$ cat config.mk
export PLATFORM = asap7
export DESIGN_NAME = fetch_unit_flat
export DESIGN_NICKNAME = d
export VERILOG_FILES = /design/src/rtl/fetch_unit_if.sv /design/src/rtl/fetch_unit.sv /design/src/flat_wrapper.sv
export SDC_FILE = /design/constraint.sdc
export NUM_CORES = 1
export LEC_CHECK = 0
export BUFFER_PORTS_ARGS = -buffer_cell BUFx2_ASAP7_75t_R
export CAP_MARGIN = 20
export CORE_ASPECT_RATIO = 1.1
export CORE_UTILIZATION = 35
export CORNER = BC
export CTS_BUF_LIST = BUFx8_ASAP7_75t_R
export CTS_CLUSTER_SIZE = 16
export DETAILED_ROUTE_END_ITERATION = 8
export PLACE_DENSITY = 0.56
export SYNTH_ARGS = -nofsm -noshare
export SYNTH_HDL_FRONTEND = slang
export SYNTH_SLANG_ARGS = --single-unit
$ cat constraint.sdc
# times in ps, capacitances in fF
create_clock -name clock -period 628 [get_ports clock]
set_input_delay 94.2 -clock clock [delete_from_list [all_inputs] [get_ports clock]]
set_output_delay 94.2 -clock clock [all_outputs]
set_load 1 [all_outputs]
$ cat src/rtl/fetch_unit_if.sv
// rtl/fetch_unit_if.sv - Instruction memory and IF/ID handshake bundle for fetch_unit
// master is the fetch stage; slave is the memory/decode environment.
interface fetch_unit_if;
  logic        imem_req;
  logic [31:0] imem_addr;
  logic        imem_ready;
  logic        imem_rvalid;
  logic [31:0] imem_rdata;
  logic        redirect;
  logic [31:0] redirect_pc;
  logic        if_valid;
  logic [31:0] if_instr;
  logic [31:0] if_pc;
  logic        id_ready;

  modport master (
    output imem_req, imem_addr, if_valid, if_instr, if_pc,
    input  imem_ready, imem_rvalid, imem_rdata, redirect, redirect_pc, id_ready
  );

  modport slave (
    input  imem_req, imem_addr, if_valid, if_instr, if_pc,
    output imem_ready, imem_rvalid, imem_rdata, redirect, redirect_pc, id_ready
  );
endinterface

$ cat src/rtl/fetch_unit.sv
// rtl/fetch_unit.sv - Instruction fetch stage with credit-limited prefetch FIFO
// Owns the PC, issues in-order imem requests, and drops in-flight responses after a redirect.
module fetch_unit #(
  parameter int unsigned DEPTH    = 2,
  parameter logic [31:0] RESET_PC = 32'd0
) (
  input  logic         clock,
  input  logic         reset_n,
  fetch_unit_if.master bus
);
  localparam int unsigned AW = $clog2(DEPTH);
  localparam int unsigned CW = AW + 1;
  localparam logic [CW:0] CR_MAX = (CW+1)'(DEPTH);

  typedef enum logic [1:0] {IDLE, FETCH, FLUSH} state_t;

  state_t        state_q, state_d;
  logic [CW-1:0] out_cnt_q, out_cnt_d;
  logic [CW-1:0] cnt_q, cnt_d;
  logic [CW-1:0] drop_cnt_q, drop_cnt_d;
  logic [31:0]   fetch_pc_q, fetch_pc_d;
  logic [31:0]   resp_pc_q, resp_pc_d;
  logic [AW-1:0] wr_ptr_q, wr_ptr_d;
  logic [AW-1:0] rd_ptr_q, rd_ptr_d;
  logic [31:0]   pc_mem_q [DEPTH];
  logic [31:0]   pc_mem_d [DEPTH];
  logic [31:0]   instr_mem_q [DEPTH];
  logic [31:0]   instr_mem_d [DEPTH];

  logic        pop, pop_eff, accept, rsp, push;
  logic [CW:0] credits_used;

  assign pop          = bus.if_valid && bus.id_ready;
  assign pop_eff      = pop && !bus.redirect;
  assign accept       = bus.imem_req && bus.imem_ready;
  // A response with nothing outstanding is a protocol error and is ignored.
  assign rsp          = bus.imem_rvalid && (out_cnt_q != '0);
  assign push         = rsp && (drop_cnt_q == '0) && !bus.redirect;
  assign credits_used = {1'b0, out_cnt_q} + {1'b0, cnt_q} - (CW+1)'(pop);

  assign bus.imem_addr = fetch_pc_q;
  assign bus.if_valid  = (cnt_q != '0);
  assign bus.if_pc     = pc_mem_q[rd_ptr_q];
  assign bus.if_instr  = instr_mem_q[rd_ptr_q];

  always_ff @(posedge clock or negedge reset_n) begin
    if (!reset_n) begin
      state_q <= IDLE;
    end else begin
      state_q <= state_d;
    end
  end

  always_comb begin
    state_d = state_q;
    if (bus.redirect) begin
      state_d = (drop_cnt_d != '0) ? FLUSH : FETCH;
    end else begin
      case (state_q)
        IDLE:    state_d = FETCH;
        FETCH:   state_d = FETCH;
        FLUSH:   if (drop_cnt_q == '0) state_d = FETCH;
        default: state_d = IDLE;
      endcase
    end
  end

  always_comb begin
    bus.imem_req = 1'b0;
    if (state_q == FETCH) bus.imem_req = (credits_used < CR_MAX);
  end

  always_comb begin
    out_cnt_d   = out_cnt_q + CW'(accept) - CW'(rsp);
    drop_cnt_d  = drop_cnt_q;
    fetch_pc_d  = accept ? fetch_pc_q + 32'd1 : fetch_pc_q;
    resp_pc_d   = push ? resp_pc_q + 32'd1 : resp_pc_q;
    cnt_d       = cnt_q + CW'(push) - CW'(pop_eff);
    wr_ptr_d    = push ? wr_ptr_q + AW'(1) : wr_ptr_q;
    rd_ptr_d    = pop_eff ? rd_ptr_q + AW'(1) : rd_ptr_q;
    pc_mem_d    = pc_mem_q;
    instr_mem_d = instr_mem_q;
    if (rsp && (drop_cnt_q != '0)) drop_cnt_d = drop_cnt_q - CW'(1);
    if (push) begin
      pc_mem_d[wr_ptr_q]    = resp_pc_q;
      instr_mem_d[wr_ptr_q] = bus.imem_rdata;
    end
    // Redirect wins: everything still in flight after this edge must be discarded.
    if (bus.redirect) begin
      cnt_d      = '0;
      wr_ptr_d   = '0;
      rd_ptr_d   = '0;
      fetch_pc_d = bus.redirect_pc;
      resp_pc_d  = bus.redirect_pc;
      if (state_q != FLUSH) drop_cnt_d = out_cnt_d;
    end
  end

  always_ff @(posedge clock or negedge reset_n) begin
    if (!reset_n) begin
      out_cnt_q  <= '0;
      cnt_q      <= '0;
      drop_cnt_q <= '0;
      fetch_pc_q <= RESET_PC;
      resp_pc_q  <= RESET_PC;
      wr_ptr_q   <= '0;
      rd_ptr_q   <= '0;
      for (int i = 0; i < int'(DEPTH); i++) begin
        pc_mem_q[i]    <= '0;
        instr_mem_q[i] <= '0;
      end
    end else begin
      out_cnt_q   <= out_cnt_d;
      cnt_q       <= cnt_d;
      drop_cnt_q  <= drop_cnt_d;
      fetch_pc_q  <= fetch_pc_d;
      resp_pc_q   <= resp_pc_d;
      wr_ptr_q    <= wr_ptr_d;
      rd_ptr_q    <= rd_ptr_d;
      pc_mem_q    <= pc_mem_d;
      instr_mem_q <= instr_mem_d;
    end
  end
endmodule
$ cat src/flat_wrapper.sv
// flat-port wrapper written by rule: the top's interface ports become plain ports
module fetch_unit_flat 
#(
  parameter int unsigned DEPTH    = 2,
  parameter logic [31:0] RESET_PC = 32'd0
)
  (clock, reset_n, bus_imem_req, bus_imem_addr, bus_if_valid, bus_if_instr, bus_if_pc, bus_imem_ready, bus_imem_rvalid, bus_imem_rdata, bus_redirect, bus_redirect_pc, bus_id_ready);
  fetch_unit_if bus_i ();
  input  logic clock;
  input  logic reset_n;
  output wire logic [$bits(bus_i.imem_req)-1:0] bus_imem_req;
  output wire logic [$bits(bus_i.imem_addr)-1:0] bus_imem_addr;
  output wire logic [$bits(bus_i.if_valid)-1:0] bus_if_valid;
  output wire logic [$bits(bus_i.if_instr)-1:0] bus_if_instr;
  output wire logic [$bits(bus_i.if_pc)-1:0] bus_if_pc;
  input wire logic [$bits(bus_i.imem_ready)-1:0] bus_imem_ready;
  input wire logic [$bits(bus_i.imem_rvalid)-1:0] bus_imem_rvalid;
  input wire logic [$bits(bus_i.imem_rdata)-1:0] bus_imem_rdata;
  input wire logic [$bits(bus_i.redirect)-1:0] bus_redirect;
  input wire logic [$bits(bus_i.redirect_pc)-1:0] bus_redirect_pc;
  input wire logic [$bits(bus_i.id_ready)-1:0] bus_id_ready;
  assign bus_imem_req = bus_i.imem_req;
  assign bus_imem_addr = bus_i.imem_addr;
  assign bus_if_valid = bus_i.if_valid;
  assign bus_if_instr = bus_i.if_instr;
  assign bus_if_pc = bus_i.if_pc;
  assign bus_i.imem_ready = bus_imem_ready;
  assign bus_i.imem_rvalid = bus_imem_rvalid;
  assign bus_i.imem_rdata = bus_imem_rdata;
  assign bus_i.redirect = bus_redirect;
  assign bus_i.redirect_pc = bus_redirect_pc;
  assign bus_i.id_ready = bus_id_ready;
  fetch_unit #(.DEPTH(DEPTH), .RESET_PC(RESET_PC)) u_core (.clock(clock), .reset_n(reset_n), .bus(bus_i));
endmodule
==> impl_metrics.tcl, run 1 <==
set metrics [dict create \
    outcome "complete, no violations" \
    p_leak_nw 93.51 \
    cts-root-buf "BUFx8" \
    synth_area_um2 163.2 \
    clkPwrFrac_pct 20.3 \
    p_sw_share_pct 32.96 \
    start_util_pct 35.50 \
    drt_drc_violations_left 0 \
    start_kind "flop" \
    seqPwrFrac_pct 40.3 \
    cts.sinks 202 \
    ir_drop_uv 3577 \
    ant_nets 0 \
    grt_util_m4_pct 2.199 \
    die_x_um 22.59 \
    fin_nets 1527 \
    top_usage_layer "M2" \
    rsz0062_at_grt "false" \
    avgSynthCellArea_um2 0.1441 \
    viasPerCell 6.832 \
    hold_buffers 0 \
    final_hold_viol_count 0 \
    switching_power_mw 0.6556 \
    place.gp.congestion 0.5330 \
    syn_inst 1133 \
    worstSetupEndpointType "flop" \
    cts_tree "built" \
    h-tree-depth 1 \
    power_density_nw_per_um2 10470 \
    clk_pin_slew_worst_paths_ps 12 \
    p_int_mw 1.333 \
    cts_setup_buffers 0 \
    place_hpwl_um 2495 \
    diodes 0 \
    fill_cells 2399 \
    cp.required_ps 674 \
    setup_tns_ps 0 \
    worstPathCellList "AND2x2 > OR3x1 > OR3x1 > BUFx3 > AOI21x1" \
    num_vias 11190 \
    crit_slowest_cell "OR3x1" \
    die_y_um 24.65 \
    dp_slack_ps 239.6 \
    ioPinCount 168 \
    drtPass1Iterations 4 \
    fin_crit_ps 350.7 \
    max_freq_mhz 2851 \
    cp.arrival_ps 397 \
    worstMarginPinSlew_ps 208.6 \
    reg2reg_slack_ps 277 \
    clockBufferDepth 3 \
    grt_max_degree 81 \
    grt_pass1_vias 10054 \
    final_cell_mix "DFFASRHQNx1 (202), TIEHIx1 (202), BUFx2 (166)" \
    grt_pass1_wl_um 5550 \
    yosysSeqAreaShare_pct 46.91 \
    drive_above_1_share_pct 33.22 \
    numCtsBuffers 25 \
    drt_iter0_drc 257 \
    area_delta_synth_final_pct 16.41 \
    timing.final.ws_setup_ps 277.3 \
    insertion_delay_ps 63 \
    setup_violations 0 \
    rows 83 \
    stdcell_area_um2 190.0 \
    overflow 0 \
    grt.total_usage_pct 7.683 \
    synth-async-reset-ratio_pct 100.0 \
    synth-seq-cells 202 \
    io_buffers 167 \
    path_max_fanout 28 \
    routedWlPerCell_um 2.203 \
    place_area_um2 184.1 \
    pwr-share-comb_pct 39.4 \
    finClkSkew_ps 3.750 \
    ys.flop_type "DFFASRHQNx1" \
    use_m3_pct 14.55 \
    grt_util_m2_pct 19.52 \
    cp_common_cell "OR3x1" \
    dieArea_um2 556.9 \
    slowest_delay_ps 100 \
    drv_cap 0 \
    core_area_um2 459.9 \
    hp-class "flop to flop" \
    cts_resized 0 \
    maxSlewViolCount 0 \
    wl_um 3608 \
    period_share_pct 55.85 \
    yosys_warnings 1 \
    ys_types 34 \
    crit_type "flop to flop" \
    max_slew_margin_pct 34.82 \
]
flip-flops by register name, summed over array words and instances (netlist names):
signal	count
u_core.out_cnt_q	2
u_core.wr_ptr_q	1
u_core.drop_cnt_q	2
u_core.rd_ptr_q	1
u_core.pc_mem_q	64
u_core.state_q	2
u_core.resp_pc_q	32
u_core.instr_mem_q	64
u_core.cnt_q	2
u_core.bus.imem_addr	32
per-layer routing:
metal	part of all wire, %	wire length (um)
M7	0	0
M6	0	0
M5	2.5	91
M4	9.0	323
M3	46	1658
M2	43	1535
area by class of cell:
| cell class | instances | area [um^2] | share of cell area, % |
|---|---|---|---|
| clock buffers | 31 | 5.424 | 2.854 |
| clock inverters | 11 | 0.5249 | 0.2762 |
| repair buffers | 176 | 13.22 | 6.959 |
| well taps | 166 | 4.841 | 2.547 |
| multi-input cells | 737 | 75.64 | 39.81 |
| inverters | 113 | 4.957 | 2.609 |
| flip-flops and latches | 202 | 76.57 | 40.30 |
| tie cells | 202 | 8.835 | 4.650 |
final timing paths:
| check | startpoint | to | cells past startpoint |
|---|---|---|---|
| setup / recovery | u_core.out_cnt_q[1] | u_core.pc_mem_q[41] | 5 |
| setup reg to reg | u_core.out_cnt_q[1] | u_core.pc_mem_q[41] | 5 |
| min in group asynchronous | reset_n | u_core.bus.imem_addr[3] | 1 |
| hold / removal | u_core.pc_mem_q[37] | u_core.pc_mem_q[37] | 1 |
| hold reg to reg | u_core.pc_mem_q[37] | u_core.pc_mem_q[37] | 1 |
| max in group asynchronous | reset_n | u_core.pc_mem_q[17] | 2 |
worst max-delay path: cells and delay by family (launching register included):
kind            cells  cell delay [ps]
compound gates      1               13
buf+inv             1               50
flops               1               61
simple gates        3              198
power by group through the flow:
stage / logic [mW] / clock network [mW] / registers [mW]
5_1_grt: 0.829 / 0.429 / 0.812
6_report: 0.784 / 0.403 / 0.802
3_3_place_gp: 0.786 / 0 / 0.810
2_1_floorplan: 0.606 / 0 / 0.788
3_5_place_dp: 0.790 / 0 / 0.812
4_1_cts: 0.793 / 0.411 / 0.803
metrics by stage:
stage          hold slack (ps)  utilization (%)  total power [mW]  instances
2_1_floorplan            38.37                -             1.395       1334
3_5_place_dp             39.74            40.03             1.602       1596
6_report                 39.68            41.32             1.989       1638
3_3_place_gp             39.47            40.03             1.596       1596
4_1_cts                  40.01            41.32             2.007       1638
5_1_grt                  40.37            41.32             2.071       1638
cells by family (layout without fill, tap and decap cells):
logic type	count (synthesis)	in the layout	synth area share [%]
flops	202	202	46.91
compound gates	292	292	19.37
buf+inv	193	331	6.743
xor+xnor	42	42	4.135
simple gates	403	403	22.81
other cells	1	202	0.02680
cell usage after synthesis (2+ instances only):
library cell	instances	area, um^2
DFFASRHQNx1	202	76.57
INVx1	113	4.943
NAND2x1	112	9.798
OA21x2	109	11.12
AO21x1	105	9.185
AND2x2	99	8.661
BUFx2	64	4.666
NOR2x1	49	4.287
OR3x1	39	3.412
AOI21x1	33	3.849
OR4x1	30	3.062
XNOR2x2	25	4.010
OR5x1	21	2.449
AND4x1	16	1.633
BUFx3	16	1.400
XOR2x2	16	2.566
AND3x1	15	1.312
OAI21x1	14	1.633
AO31x2	10	2.333
OR2x2	10	0.8748
NOR3x1	7	1.123
AO221x1	5	0.7290
AND5x1	4	0.4666
AO22x1	4	0.5249
AOI211x1	3	0.5249
OA221x2	3	0.6998
AO211x2	2	0.4666
Power figures use the tool's default switching activity.
==> run 2: changes to the inputs <==
- PLACE_DENSITY: 0.56 -> 0.58
- clock period: 628 -> 290 ps (I/O delays scaled with it)
==> run 2 against run 1 <==
Sequential cell count unchanged. Worst setup slack worse by 270 ps. Wire length up 1.4%. Core utilization up 1.6 points. Cell count up 5.4%. Total power up 120%. Sequential power up 110%. Hold slack worse by 36 ps. Die area unchanged. Critical endpoint is now bus_imem_req. Highest routed layer unchanged.
==> impl_metrics.tcl, run 2 (synthesis gave the netlist of run 1 again) <==
set metrics [dict create \
    whs_ps 4.026 \
    final_hold_viol_count 0 \
    die_y_um 24.65 \
    slowest_delay_ps 59 \
    insertion_delay_ps 63 \
    fin_nets 1611 \
    cp.arrival_ps 237 \
    clockBufferDepth 3 \
    p_leak_nw 100.8 \
    crit_slowest_cell "DFFASRHQNx1" \
    final_cell_mix "BUFx2 (210), DFFASRHQNx1 (202), TIEHIx1 (202)" \
    fin_crit_ps 280.3 \
    io_buffers 167 \
    final_common_cell "BUFx2" \
    drive_above_1_share_pct 36.92 \
    setup_violations 0 \
    cts-root-buf "BUFx8" \
    worstMarginPinSlew_ps 134.6 \
    grt_pass1_vias 10456 \
    utilization_pct 42.95 \
    period_share_pct 96.66 \
    worstSetupEndpointType "output pin" \
    max_freq_mhz 3568 \
    rsz0062_at_grt "false" \
    crit_family "flip-flops" \
    max_slew_margin_pct 57.93 \
    crit_type "flop to output pin" \
    cp.buffers_inverters 2 \
    wl_um 3660 \
    wl_m3_um 1685 \
    timing.final.ws_setup_ps 9.700 \
    power_density_nw_per_um2 22120 \
    rows 83 \
    viasPerCell 6.692 \
    maxSlewViolCount 0 \
    cts.sinks 202 \
    ioPinCount 168 \
    overflow 0 \
    clk_pin_slew_worst_paths_ps 13 \
    cp_common_cell "AO21x1" \
    top_layer_used "M5" \
    grt_pass1_wl_um 5679 \
    drt_iter0_drc 273 \
    wl_m2_um 1510 \
    start_util_pct 35.50 \
    finClkSkew_ps 4.723 \
    ir_drop_uv 9867 \
    hold_path_startpoint "bus_redirect_pc[15]" \
    drt_drc_violations_left 0 \
    die_x_um 22.59 \
    path_max_fanout 12 \
    ant_nets 0 \
    wl_m4_um 374 \
    crit_path_start "u_core.out_cnt_q[0]" \
    hp-class "input pin to flop" \
    drtPass1Iterations 4 \
    numCtsBuffers 25 \
    dp_slack_ps 31.50 \
    grt_max_degree 58 \
    rr_startpoint "u_core.resp_pc_q[5]" \
    setup_tns_ps 0 \
    routedWlPerCell_um 2.121 \
    cts_tree "built" \
    drv_cap 0 \
    largest_registers "u_core.instr_mem_q (64), u_core.pc_mem_q (64)" \
    grt.total_usage_pct 7.779 \
    h-tree-depth 1 \
    start_kind "flop" \
    outcome "complete, no violations" \
    worstPathCellList "AO21x1 > AO21x1 > BUFx3 > AND2x2 > BUFx2" \
    diodes 0 \
    core_area_um2 459.9 \
    num_vias 11550 \
    area_delta_synth_final_pct 20.98 \
    dieArea_um2 556.9 \
    cp.required_ps 247 \
    place.gp.congestion 0.5358 \
    place_hpwl_um 2656 \
]
## run 2: metal layers
layer  vias up  global-route usage, %
M1        4394                      -
M2        6451                  19.42
M3         620                  14.93
M4          85                  2.429
M5           0                  1.488
M6           0                      0
M7           -                      0
## run 2: layout make-up
cell class / count / area, um^2
clock inverter: 15 / 0.8165
multi-input combinational: 737 / 75.64
inverter: 113 / 4.957
clock buffer: 31 / 5.424
tap: 166 / 4.841
tie: 202 / 8.835
sequential: 202 / 76.57
fill: 2338 / 262.4
timing repair buffer: 260 / 20.40
## run 2: worst paths after layout
check                      slack [ps]                  endpoint  cells past startpoint
setup / recovery                   10              bus_imem_req                      5
hold / removal                      4  u_core.bus.imem_addr[15]                      3
setup reg to reg                   29       u_core.resp_pc_q[9]                      6
hold reg to reg                    40       u_core.pc_mem_q[41]                      1
max in group asynchronous         200     u_core.instr_mem_q[9]                      3
min in group asynchronous           8       u_core.resp_pc_q[6]                      2
## run 2: repair_timing
action	4_1_cts	5_1_grt
endpoints found under the hold margin	53	1
setup buffers	2	3
gates resized for setup	0	0
hold buffers	43	1
endpoints found under the setup margin	1	1
## run 2: per-stage QoR
stage,cells,area (um^2),power (mW)
2_1_floorplan,1334,172.0,3.020
4_1_cts,1722,197.2,4.399
3_5_place_dp,1631,187.5,3.488
6_report,1726,197.5,4.369
3_3_place_gp,1631,187.5,3.474
5_1_grt,1726,197.5,4.544
## run 2: worst min-delay path, cell delays in order
cell	delay [ps]
BUFx2	10
AND2x2	15
AO31x2	10
## run 2: where the power goes
part           leakage (nW)  internal, mW  switching (mW)  total (mW)
sequential             23.0          1.45           0.268        1.72
combinational          72.6         0.986           0.770        1.76
clock                  5.14         0.496           0.397       0.893
==> run 3: changes to the inputs <==
- CELL_PAD_IN_SITES_DETAIL_PLACEMENT: unset -> 1
- CELL_PAD_IN_SITES_GLOBAL_PLACEMENT: unset -> 2
- CTS_CLUSTER_SIZE: 16 -> unset
- PLACE_DENSITY: 0.58 -> 0.78
==> run 3 against run 2 <==
Die area is the same. Highest routed layer unchanged. Clock skew is 0.57 ps lower. Core utilization decreased by 0.29 points. Non-clock buffer count decreased by 12. Register-to-register slack better by 13 ps. Combinational power about the same. Critical endpoint is now bus_if_pc[22].
==> impl_metrics.tcl, run 3 (synthesis gave the netlist of run 1 again) <==
set metrics [dict create \
    clkPwrFrac_pct 20.2 \
    core_area_um2 459.9 \
    final_hold_viol_count 0 \
    routedWlPerCell_um 2.247 \
    rsz0062_at_grt "false" \
    grt.total_usage_pct 8.237 \
    path_max_fanout 62 \
    cts.sinks 202 \
    worstMarginPinSlew_ps 142.2 \
    max_freq_mhz 3517 \
    start_kind "flop" \
    setup_violations 0 \
    finClkSkew_ps 4.152 \
    grt_max_degree 67 \
    cp.arrival_ps 241 \
    cts_setup_buffers 0 \
    cp.required_ps 247 \
    slowest_delay_ps 53 \
    place_hpwl_um 2806 \
    setup_tns_ps 0 \
    crit_slowest_cell "DFFASRHQNx1" \
    maxSlewViolCount 0 \
    overflow 0 \
    max_slew_margin_pct 55.57 \
    place.gp.congestion 0.5313 \
    clk_pin_slew_worst_paths_ps 12 \
    viasPerCell 6.833 \
    p_sw_share_pct 33.04 \
    fin_crit_ps 284.3 \
    drt_iter0_drc 197 \
    cts_tree "built" \
    seqPwrFrac_pct 39.7 \
    num_vias 11698 \
    fin_nets 1599 \
    io_buffers 167 \
    diodes 0 \
    start_util_pct 35.50 \
    cts-root-buf "BUFx8" \
    die_x_um 22.59 \
    dieArea_um2 556.9 \
    numCtsBuffers 25 \
    clockBufferDepth 3 \
    wl_m3_um 1834 \
    final_common_cell "BUFx2" \
    wl_um 3847 \
    grt_pass1_vias 10835 \
    placed_cells 1622 \
    drv_cap 0 \
    crit_type "flop to output pin" \
    die_y_um 24.65 \
    worstSetupEndpointType "output pin" \
    utilization_pct 42.66 \
    area_delta_synth_final_pct 20.18 \
    grt_pass1_wl_um 5941 \
    worstPathCellList "BUFx6f > NAND2x1 > OA21x2 > BUFx2" \
    p_leak_nw 98.89 \
    switching_power_mw 1.436 \
    h-tree-depth 1 \
    insertion_delay_ps 63 \
    fill_cells 2914 \
    drtPass1Iterations 3 \
    wl_m2_um 1610 \
    pwr-share-comb_pct 40.1 \
    ir_drop_uv 9685 \
    power_density_nw_per_um2 22160 \
    drt_drc_violations_left 0 \
    ioPinCount 168 \
    p_int_mw 2.911 \
    rows 83 \
    largest_registers "u_core.instr_mem_q (64), u_core.pc_mem_q (64)" \
    hp-class "input pin to asynchronous set/reset pin" \
    period_share_pct 98.05 \
    wl_m4_um 326 \
    drive_above_1_share_pct 36.35 \
    final_cell_mix "BUFx2 (212), DFFASRHQNx1 (202), TIEHIx1 (202)" \
    layout.cells.non_filler 1712 \
    outcome "complete, no violations" \
    ant_nets 0 \
]
## run 3: cell count changes in the layout (fill, tap and decap cells not counted)
cell | previous run | this run
BUFx2 | 210 | 212
BUFx3 | 37 | 24
BUFx6f | 12 | 11
INVx3 | 2 | 1
INVx5 | 1 | 0
## run 3: worst paths after layout
| check | from | to | slack (ps) | depth (start not counted) |
|---|---|---|---|---|
| max | u_core.rd_ptr_q | bus_if_pc[22] | 6 | 4 |
| min | reset_n | u_core.instr_mem_q[60] | 3 | 2 |
| max reg2reg | u_core.out_cnt_q[1] | u_core.instr_mem_q[58] | 41 | 6 |
| min reg2reg | u_core.pc_mem_q[38] | u_core.pc_mem_q[38] | 40 | 1 |
| max in group asynchronous | reset_n | u_core.pc_mem_q[6] | 176 | 3 |
| min in group clock | bus_redirect_pc[20] | u_core.bus.imem_addr[20] | 3 | 3 |
## run 3: power groups by stage
| stage | Sequential, mW | Combinational, mW | Clock, mW |
|---|---|---|---|
| floorplan | 1.71 | 1.31 | 0 |
| global placement | 1.75 | 1.73 | 0 |
| detailed placement | 1.75 | 1.75 | 0 |
| CTS | 1.73 | 1.76 | 0.891 |
| global route | 1.75 | 1.85 | 0.929 |
| finish | 1.73 | 1.74 | 0.877 |
## run 3: through the flow
step           hold slack, ps  total power [mW]  cell area (um^2)  setup slack (ps)
6_report                2.977             4.347             196.2             5.660
5_1_grt                0.8885             4.526             196.2            0.2782
4_1_cts                0.1924             4.387             196.2             11.56
3_5_place_dp            39.81             3.496             186.8             49.92
3_3_place_gp            39.55             3.474             186.8             51.02
2_1_floorplan           26.60             3.020             172.0             59.02
## run 3: area by class of cell
type	instances	area, um^2	area share, %
sequential	202	76.57	39.03
multi-input combinational	737	75.64	38.56
timing repair buffer	248	19.26	9.818
tie	202	8.835	4.504
clock buffer	31	5.424	2.765
inverter	113	4.957	2.527
tap	166	4.841	2.467
clock inverter	13	0.6415	0.3270
## run 3: repair_timing
action	CTS	global route
endpoints found under the hold margin	70	0
resized for setup	0	0
setup endpoints to repair	0	0
hold buffers	46	0
## run 3: worst max-delay path: cells and delay by family (launching register included)
kind	cells	cell delay, ps
compound gates	1	19
flops	1	53
simple gates	1	28
buf+inv	2	39
## run 3: layer usage
metal	global-route usage [%]	up-vias	share of wire, %
M1	-	4368	-
M2	20.42	6709	42
M3	16.26	536	48
M4	2.283	85	8.5
M5	1.402	0	1.9
M6	0	0	0
M7	0	-	0
